$ cat src/rtl/ga_main_ctr_if.sv
// Control/status bundle between the GA sequencer and its requester/datapath.
// The slave side is the sequencer; the master side drives run requests and stage done strobes.
interface ga_main_ctr_if #(
   parameter int GEN_W = 8
);
   logic             start;
   logic             abort;
   logic [GEN_W-1:0] num_gen;
   logic             fit_hit;
   logic             rd_done;
   logic             init_done;
   logic             eval_done;
   logic             sel_done;
   logic             xo_done;
   logic             mut_done;
   logic             out_ready;
   logic [3:0]       current_state;
   logic [5:0]       stage_start;
   logic [GEN_W-1:0] gen_cnt;
   logic             busy;
   logic             out_valid;
   logic             done;
   logic             err;
   logic [3:0]       err_stage;

   modport master (
      output start, abort, num_gen, fit_hit,
      output rd_done, init_done, eval_done, sel_done, xo_done, mut_done, out_ready,
      input  current_state, stage_start, gen_cnt, busy, out_valid, done, err, err_stage
   );

   modport slave (
      input  start, abort, num_gen, fit_hit,
      input  rd_done, init_done, eval_done, sel_done, xo_done, mut_done, out_ready,
      output current_state, stage_start, gen_cnt, busy, out_valid, done, err, err_stage
   );
endinterface

$ cat src/rtl/ga_main_ctr.sv
// Generation-loop sequencer: read, init, then eval/select/xover/mutate until budget or fitness hit,
// with one-cycle stage start pulses, per-stage watchdog and a valid/ready result handoff.
module ga_main_ctr #(
   parameter int              GEN_W   = 8,
   parameter int              TO_W    = 16,
   parameter logic [TO_W-1:0] TIMEOUT = 16'd50000
) (
   input logic          clk,
   input logic          rst,
   ga_main_ctr_if.slave bus
);
   localparam logic [3:0] ST_IDLE = 4'd0;
   localparam logic [3:0] ST_RD   = 4'd1;
   localparam logic [3:0] ST_INIT = 4'd2;
   localparam logic [3:0] ST_EVAL = 4'd3;
   localparam logic [3:0] ST_SEL  = 4'd4;
   localparam logic [3:0] ST_XO   = 4'd5;
   localparam logic [3:0] ST_MUT  = 4'd6;
   localparam logic [3:0] ST_OUT  = 4'd7;
   localparam logic [3:0] ST_ERR  = 4'd8;

   // Watchdog fires in the TIMEOUT-th cycle of a stage, so a stage may live TIMEOUT cycles.
   localparam logic [TO_W-1:0] WD_LAST = TIMEOUT - 1'b1;
   localparam bit              WD_EN   = (TIMEOUT != '0);

   logic [3:0]       state_reg, state_next;
   logic [5:0]       stage_start_reg, stage_start_next;
   logic [GEN_W-1:0] gen_cnt_reg, gen_cnt_next;
   logic [GEN_W-1:0] num_gen_q_reg, num_gen_q_next;
   logic [TO_W-1:0]  wd_reg, wd_next;
   logic             busy_reg, out_valid_reg, done_reg, err_reg;
   logic [3:0]       err_stage_reg;
   logic             in_stage, stage_done, done_ok, wd_fire, state_chg;
   logic [3:0]       stage_tgt;

   always_comb begin
      stage_done = 1'b0;
      stage_tgt  = ST_IDLE;
      in_stage   = 1'b1;
      case (state_reg)
         ST_RD:   begin stage_done = bus.rd_done;   stage_tgt = ST_INIT; end
         ST_INIT: begin stage_done = bus.init_done; stage_tgt = ST_EVAL; end
         ST_EVAL: begin
            stage_done = bus.eval_done;
            stage_tgt  = (bus.fit_hit || (gen_cnt_reg == num_gen_q_reg)) ? ST_OUT : ST_SEL;
         end
         ST_SEL:  begin stage_done = bus.sel_done;  stage_tgt = ST_XO;   end
         ST_XO:   begin stage_done = bus.xo_done;   stage_tgt = ST_MUT;  end
         ST_MUT:  begin stage_done = bus.mut_done;  stage_tgt = ST_EVAL; end
         default: in_stage = 1'b0;
      endcase
   end

   // A strobe coinciding with the start pulse belongs to a previous operation and is dropped.
   assign done_ok = stage_done && (stage_start_reg == '0);
   assign wd_fire = WD_EN && (wd_reg == WD_LAST);

   always_comb begin
      state_next = state_reg;
      case (state_reg)
         ST_IDLE: if (bus.start) state_next = ST_RD;
         ST_OUT:  if (out_valid_reg && bus.out_ready) state_next = ST_IDLE;
         ST_ERR:  state_next = ST_ERR;
         default: begin
            if (in_stage) begin
               if (done_ok)      state_next = stage_tgt;
               else if (wd_fire) state_next = ST_ERR;
            end else begin
               state_next = ST_IDLE;
            end
         end
      endcase
      if (bus.abort) state_next = ST_IDLE;
   end

   assign state_chg = (state_next != state_reg);

   always_comb begin
      gen_cnt_next = gen_cnt_reg;
      if (state_chg && (state_next == ST_INIT))
         gen_cnt_next = '0;
      else if ((state_reg == ST_MUT) && (state_next == ST_EVAL) && (gen_cnt_reg != '1))
         gen_cnt_next = gen_cnt_reg + 1'b1;

      num_gen_q_next = ((state_reg == ST_IDLE) && (state_next == ST_RD)) ? bus.num_gen : num_gen_q_reg;

      wd_next = wd_reg;
      if (state_chg)
         wd_next = '0;
      else if (in_stage && (wd_reg != '1))
         wd_next = wd_reg + 1'b1;
   end

   for (genvar gi = 0; gi < 6; gi++) begin : g_pulse
      assign stage_start_next[gi] = state_chg && (state_next == 4'(gi + 1));
   end

   always_ff @(posedge clk or negedge rst) begin
      if (!rst) begin
         state_reg       <= ST_IDLE;
         stage_start_reg <= '0;
         gen_cnt_reg     <= '0;
         num_gen_q_reg   <= '0;
         wd_reg          <= '0;
         busy_reg        <= 1'b0;
         out_valid_reg   <= 1'b0;
         done_reg        <= 1'b0;
         err_reg         <= 1'b0;
         err_stage_reg   <= '0;
      end else begin
         state_reg       <= state_next;
         stage_start_reg <= stage_start_next;
         gen_cnt_reg     <= gen_cnt_next;
         num_gen_q_reg   <= num_gen_q_next;
         wd_reg          <= wd_next;
         busy_reg        <= (state_next != ST_IDLE) && (state_next != ST_ERR);
         out_valid_reg   <= (state_next == ST_OUT);
         done_reg        <= (state_reg == ST_OUT) && (state_next == ST_IDLE) && !bus.abort;
         err_reg         <= (state_next == ST_ERR);
         if (state_chg)
            err_stage_reg <= (state_next == ST_ERR) ? state_reg : 4'd0;
      end
   end

   assign bus.current_state = state_reg;
   assign bus.stage_start   = stage_start_reg;
   assign bus.gen_cnt       = gen_cnt_reg;
   assign bus.busy          = busy_reg;
   assign bus.out_valid     = out_valid_reg;
   assign bus.done          = done_reg;
   assign bus.err           = err_reg;
   assign bus.err_stage     = err_stage_reg;
endmodule

$ cat src/flat_wrapper.sv
// flat-port wrapper written by rule: the top's interface ports become plain ports
module ga_main_ctr_flat 
#(
   parameter int              GEN_W   = 8,
   parameter int              TO_W    = 16,
   parameter logic [TO_W-1:0] TIMEOUT = 16'd50000
)
  (clk, rst, bus_start, bus_abort, bus_num_gen, bus_fit_hit, bus_rd_done, bus_init_done, bus_eval_done, bus_sel_done, bus_xo_done, bus_mut_done, bus_out_ready, bus_current_state, bus_stage_start, bus_gen_cnt, bus_busy, bus_out_valid, bus_done, bus_err, bus_err_stage);
  ga_main_ctr_if #(.GEN_W(GEN_W)) bus_i ();
  input logic clk;
  input logic rst;
  input wire logic [$bits(bus_i.start)-1:0] bus_start;
  input wire logic [$bits(bus_i.abort)-1:0] bus_abort;
  input wire logic [$bits(bus_i.num_gen)-1:0] bus_num_gen;
  input wire logic [$bits(bus_i.fit_hit)-1:0] bus_fit_hit;
  input wire logic [$bits(bus_i.rd_done)-1:0] bus_rd_done;
  input wire logic [$bits(bus_i.init_done)-1:0] bus_init_done;
  input wire logic [$bits(bus_i.eval_done)-1:0] bus_eval_done;
  input wire logic [$bits(bus_i.sel_done)-1:0] bus_sel_done;
  input wire logic [$bits(bus_i.xo_done)-1:0] bus_xo_done;
  input wire logic [$bits(bus_i.mut_done)-1:0] bus_mut_done;
  input wire logic [$bits(bus_i.out_ready)-1:0] bus_out_ready;
  output wire logic [$bits(bus_i.current_state)-1:0] bus_current_state;
  output wire logic [$bits(bus_i.stage_start)-1:0] bus_stage_start;
  output wire logic [$bits(bus_i.gen_cnt)-1:0] bus_gen_cnt;
  output wire logic [$bits(bus_i.busy)-1:0] bus_busy;
  output wire logic [$bits(bus_i.out_valid)-1:0] bus_out_valid;
  output wire logic [$bits(bus_i.done)-1:0] bus_done;
  output wire logic [$bits(bus_i.err)-1:0] bus_err;
  output wire logic [$bits(bus_i.err_stage)-1:0] bus_err_stage;
  assign bus_i.start = bus_start;
  assign bus_i.abort = bus_abort;
  assign bus_i.num_gen = bus_num_gen;
  assign bus_i.fit_hit = bus_fit_hit;
  assign bus_i.rd_done = bus_rd_done;
  assign bus_i.init_done = bus_init_done;
  assign bus_i.eval_done = bus_eval_done;
  assign bus_i.sel_done = bus_sel_done;
  assign bus_i.xo_done = bus_xo_done;
  assign bus_i.mut_done = bus_mut_done;
  assign bus_i.out_ready = bus_out_ready;
  assign bus_current_state = bus_i.current_state;
  assign bus_stage_start = bus_i.stage_start;
  assign bus_gen_cnt = bus_i.gen_cnt;
  assign bus_busy = bus_i.busy;
  assign bus_out_valid = bus_i.out_valid;
  assign bus_done = bus_i.done;
  assign bus_err = bus_i.err;
  assign bus_err_stage = bus_i.err_stage;
  ga_main_ctr #(.GEN_W(GEN_W), .TO_W(TO_W), .TIMEOUT(TIMEOUT)) u_core (.clk(clk), .rst(rst), .bus(bus_i));
endmodule
$ cat config.mk
export PLATFORM = ihp-sg13g2
export DESIGN_NAME = ga_main_ctr_flat
export DESIGN_NICKNAME = d
export VERILOG_FILES = /design/src/rtl/ga_main_ctr_if.sv /design/src/rtl/ga_main_ctr.sv /design/src/flat_wrapper.sv
export SDC_FILE = /design/constraint.sdc
export NUM_CORES = 1
export LEC_CHECK = 0
export BUFFER_PORTS_ARGS = -buffer_cell sg13g2_buf_2
export CAP_MARGIN = 20
export CORE_UTILIZATION = 46
export DETAILED_ROUTE_END_ITERATION = 7
export PLACE_DENSITY = 0.68
export SYNTH_ARGS = -nofsm -noshare
export SYNTH_HDL_FRONTEND = slang
export SYNTH_SLANG_ARGS = --single-unit
$ cat constraint.sdc
create_clock -name clk -period 5.4 [get_ports clk]
set_clock_uncertainty 0.2 [all_clocks]
set_input_delay 0.81 -clock clk [delete_from_list [all_inputs] [get_ports clk]]
set_output_delay 0.81 -clock clk [all_outputs]
set_load 0.01 [all_outputs]
==> run metrics, run 1 <==
Worst-Skew Late Latency=0.23 ns; # Max-Cap Violations=0; Slew HR=0.826; port bufs=45; fmax=0.324 GHz; Clock Sinks=49; largest buffer count on any clock path=2; area of the core=10700 um2; DRC viols=0; Starting Density=0.477; register bit total from synthesis=approximately 50; Tap Count=0; initial antenna violation count=0; Die Height=140 um; area of the multi-input gates=between 2000 and 2500 um2; CP max stage delay=0.39 ns; post-synth cell types=31; Crit. End Element=register; RSZ-0062 raised after global routing=no; xor and xnor fraction of the mapped netlist area=0.0826; Routed wire per std cell=26.4 um; setup tns final=0 ns; detailed-placement wirelength estimate=7.55 mm; syn_nets=316; Hold WS=0.0879 ns; final net count=between 300 and 400; Crit Path Max Fanout=8; Reg2Reg Launch Point=u_core.bus.current_state[0]$_DFF_PN0_; Die X=140 um; CTS tree=done; Iter 0 DRT Violations=around 190; Final Power=1.05 mW; PD cells=184 nW/um2; crit path DAT=2.99 ns; FF+latch area=2400 um2; largest family of logic cells by synthesized area=simple AND/OR/NAND/NOR gates; Synth top area share=0.471; antenna viol nets, final=0; Fill cells=620; CTS H-tree depth=3; Avg Vias per Cell=6.55; TritonCTS Buffers=9; worst path cell trace=buf_2 -> mux2_1 -> a221oi_1 -> or4_1 -> nor3_2 -> a221oi_1 -> xnor2_1 -> buf_1 -> buf_1 -> nor3_2; layout cell share with drive strength beyond 1=0.189; Metal2 wire length=5.00 mm; Hold Violations, Final=0; post-synthesis simple-gate area fraction=0.283; first-pass GRT wire length=16.1 mm; Post-CTS Resized=0; worst slew pin tran=0.436 ns; Seq/Total Area, Yosys=0.471; grt total ovfl=0; Detail Route Metal3 WL=4.26 mm; post-synthesis compound-gate area fraction=0.0883; post-synth top area cell=dfrbpq_1; post-synthesis mux area share=0.0356; Routed Wire Length=9.63 mm; maximum vdd ir drop=3.68 mV; ys flop type=dfrbpq_1; Detailed Routing Iterations Pass 1=4; die area=19700 um2; max-fanout violation count=0; Final Cycle Share=0.572; hold_buf cts=0; Setup Fix Bufs, Post-CTS=0; count leader, synth=dfrbpq_1; fin util=0.533; Mapped Cells=296; IO Count=46; Metal4 routed WL=between 300 and 400 um; Slowest-stage cell, CP=a221oi_1; top post-synthesis cells by area=dfrbpq_1, xor2_1, nor3_2, mux2_1, nand4_1; mapped cell area=5090 um2; Pins Over Slew Limit=0; synth warn=1; Site Rows=27; overall routing resource usage=0.0724; critical path class=input port to register; clock slew at reported path FFs=0.05 ns; GPL Wtd Cong=0.484; max reg flops=16; critical path startpoint=bus_init_done; final number of setup-violating endpoints=0; Diodes inserted=0; syn avg cell area=about 17 um2; commonest cells in the synthesized netlist=dfrbpq_1, xor2_1, nand2_1, nor2_1, nor3_1; pin count of the biggest net entering global routing=9; min Tclk post-route=approximately 3.1 ns; LEAKAGE=334 nW; CTS root buffer=buf_4; Synth-to-Final Area Change=11.8%; number of global-route vias before repair=2503; CP required=~5.3 ns; Worst Hold Launch=u_core.bus.err_stage[3]$_DFFE_PN0P_; Hold Path Class=register to register; routed via count=2392; status=completed; critical path startpoint category=input port
## layer usage
| metal | part of all wire | track usage | vias to the layer above |
|---|---|---|---|
| Metal3 | 0.44 | 0.111 | 66 |
| Metal5 | 0 | 0 | - |
| Metal2 | 0.52 | 0.188 | 1081 |
| Metal4 | 0.037 | 0 | 0 |
| Metal1 | - | - | 1245 |
## cell families after synthesis
logic type / count (synthesis)
xor gates and xnor gates: 29
and+or+nand+nor: 140
AOI/OAI and AO/OA: 43
muxes: 10
DFF: 49
buffers and inverters: 25
## where the power goes
part           internal, mW  switching, mW
Combinational         0.124          0.199
Sequential            0.559         0.0225
Clock                0.0653         0.0799
## critical path: cells and delay by family
kind                      cells  cell delay, ns
buffers and inverters         3            0.55
xor gates and xnor gates      1            0.39
and+or+nand+nor               3            0.44
AOI/OAI and AO/OA             2            0.70
muxes                         1            0.11
## stage by stage
step           area (um2)  worst slack (ns)  instances
2_1_floorplan        5090              2.84        296
3_3_place_gp         5520              2.14        349
3_5_place_dp         5520              2.08        349
4_1_cts              5690              2.33        365
5_1_grt              5690              2.10        365
6_report             5690              2.31        365
## worst paths after layout
check | depth (start not counted) | endpoint | slack (ns)
worst min-delay path | 1 | u_core.bus.err_stage[3]$_DFFE_PN0P_ | 0.09
max in group asynchronous | 3 | u_core.bus.stage_start[4]$_DFF_PN0_ | 3.91
worst max register to register | 11 | u_core.wd_reg[5]$_DFFE_PN0P_ | 2.58
worst max-delay path | 10 | u_core.wd_reg[5]$_DFFE_PN0P_ | 2.31
worst min register to register | 1 | u_core.bus.err_stage[3]$_DFFE_PN0P_ | 0.09
min in group asynchronous | 2 | u_core.wd_reg[13]$_DFFE_PN0P_ | 0.77
## final cells by class
| type | count | area share |
|---|---|---|
| multi-input cells | 222 | 0.438 |
| flip-flops and latches | 49 | 0.422 |
| repair buffers | 67 | 0.0997 |
| clock buffers | 9 | 0.0229 |
| inverters | 11 | 0.0105 |
| clock inverters | 7 | 0.00669 |
## layout by cell type (no fill, tap or decap), types with 10 or more instances in the layout
cell type  netlist  routed
dfrbpq_1        49      49
buf_2            2      45
buf_1           10      22
xor2_1          19      19
inv_1           11      18
nor2_1          17      17
nand2_1         17      17
nor3_1          16      16
a21oi_1         15      15
nand4_1         14      14
o21ai_1         14      14
nor3_2          13      13
nor4_1          11      11
mux2_1          10      10
xnor2_1         10      10
Note: power is estimated with default switching activity, not from simulation.
==> inputs of run 2 (changes only) <==
--- a/config.mk
+++ b/config.mk
@@ -9,7 +9,7 @@
 export CAP_MARGIN = 20
 export CORE_UTILIZATION = 46
 export DETAILED_ROUTE_END_ITERATION = 7
-export PLACE_DENSITY = 0.68
+export PLACE_DENSITY = 0.7
 export SYNTH_ARGS = -nofsm -noshare
 export SYNTH_HDL_FRONTEND = slang
 export SYNTH_SLANG_ARGS = --single-unit
==> constraint.sdc (replaced) <==
create_clock -name clk -period 2.8 [get_ports clk]
set_clock_uncertainty 0.2 [all_clocks]
set_input_delay 0.42 -clock clk [delete_from_list [all_inputs] [get_ports clk]]
set_output_delay 0.42 -clock clk [all_outputs]
set_load 0.01 [all_outputs]
==> run metrics, run 2 (synthesis results as in run 1) <==
LEAKAGE=335 nW; Fill cells=between 500 and 600; commonest non-fill, non-tap cell in the layout=dfrbpq_1; DRC viols=0; R2R Setup Slk=roughly 0.38 ns; Routed Wire Length=9.60 mm; Crit. End Element=register; Pins Over Slew Limit=0; crit path DAT=roughly 2.3 ns; Final Non-Filler Cells=368; Final Cycle Share=0.863; clock slew at reported path FFs=roughly 0.05 ns; detailed-placement wirelength estimate=7.55 mm; Worst Hold Launch=u_core.bus.err_stage[3]$_DFFE_PN0P_; CP max stage delay=0.45 ns; Iter 0 DRT Violations=209; TritonCTS Buffers=9; CP required=2.70 ns; min Tclk post-route=roughly 2.4 ns; final number of setup-violating endpoints=0; port bufs=45; Setup Fix Bufs, Post-CTS=0; hold_buf cts=0; final net count=383; critical path startpoint=u_core.bus.current_state[1]$_DFF_PN0_; maximum vdd ir drop=8.75 mV; max-fanout violation count=0; Die X=roughly 140 um; CTS H-tree depth=3; max reg flops=16; Routed wire per std cell=26.1 um; Slowest-stage cell, CP=nand4_1; first-pass GRT wire length=around 16 mm; pin count of the biggest net entering global routing=9; number of global-route vias before repair=2509; CTS root buffer=buf_4; critical path class=register to register; setup tns final=0 ns; critical path startpoint category=register; worst path cell trace=buf_1 -> buf_1 -> nor3_1 -> nor3_1 -> o21ai_1 -> nor2b_1 -> a22oi_1 -> nand4_1 -> buf_1 -> a21oi_1; overall routing resource usage=0.0695; commonest cells after routing, fill and taps aside=dfrbpq_1, buf_2, buf_1; RSZ-0062 raised after global routing=no; Crit Path Max Fanout=8; # Max-Cap Violations=0; Tap Count=0; Reg2Reg Launch Point=u_core.bus.current_state[1]$_DFF_PN0_; Starting Density=0.477; Worst-Skew Late Latency=0.23 ns; largest buffer count on any clock path=2; die area=19700 um2; status=completed; GPL Wtd Cong=0.497; grt total ovfl=0; CTS tree=done; area of the core=10700 um2; worst slew pin tran=0.446 ns; Diodes inserted=0; Die Height=between 100 and 150 um; Avg Vias per Cell=around 6.6; IO Count=46; fin util=0.538; Detailed Routing Iterations Pass 1=4; Site Rows=27; PD cells=362 nW/um2; # placed instances=between 300 and 400; routed via count=roughly 2400; Hold Path Class=register to register; antenna viol nets, final=0; Slew HR=0.822; Synth-to-Final Area Change=12.8%; Hold Violations, Final=0; Clock Sinks=a little under 50; Post-CTS Resized=0; fmax=0.414 GHz; CP most frequent cell=buf_1; initial antenna violation count=0; layout cell share with drive strength beyond 1=0.193
run 2: changes by cell type in the layout (fill, tap and decap cells not counted), sizes merged:
cell | previous run | this run
buf | 76 | 79
run 2: worst max-delay path, delay by kind of cell (launching register included):
family | cells | cell delay, ns
and+or+nand+nor | 4 | 0.92
buffers and inverters | 3 | 0.48
AOI/OAI and AO/OA | 3 | 0.43
DFF | 1 | 0.25
run 2: final timing paths:
kind                                                             to  depth (start not counted)
max in group asynchronous            u_core.bus.out_valid$_DFF_PN0_                          4
min in group asynchronous             u_core.wd_reg[13]$_DFFE_PN0P_                          1
worst min-delay path            u_core.bus.err_stage[3]$_DFFE_PN0P_                          1
worst max register to register    u_core.bus.gen_cnt[4]$_DFFE_PN0P_                         10
worst max-delay path              u_core.bus.gen_cnt[4]$_DFFE_PN0P_                         10
worst min register to register  u_core.bus.err_stage[3]$_DFFE_PN0P_                          1
run 2: cell type report:
cell class	count	area (um2)	area share
clock buffers	9	131	0.0227
inverters	11	59.9	0.0104
repair buffers	70	622	0.108
clock inverters	7	38.1	0.00663
flip-flops and latches	49	2400	0.418
multi-input cells	222	2500	0.434
run 2: per-layer routing:
metal | vias to the layer above | wire length [um] | track usage
Metal5 | - | 0 | 0
Metal4 | 0 | 228 | 0
Metal3 | 53 | 4210 | 0.106
Metal2 | 1144 | 5170 | 0.182
Metal1 | 1247 | - | -
run 2: report_power, final:
group          internal [mW]  total, mW  switching, mW
Sequential              1.08       1.13         0.0489
Clock                  0.126      0.279          0.153
Combinational          0.289      0.676          0.388
run 2: stage by stage:
stage / hold slack, ns / setup WS [ns] / cell area [um2] / power, mW
after detailed placement: 0.0690 / 0.311 / 5580 / 1.81
after CTS: 0.105 / 0.432 / 5750 / 2.09
after floorplan: 0.0826 / 0.628 / 5090 / 1.62
after global placement: 0.0779 / 0.376 / 5580 / 1.80
after global routing: 0.131 / 0.160 / 5750 / 2.20
final: 0.0939 / 0.383 / 5750 / 2.08
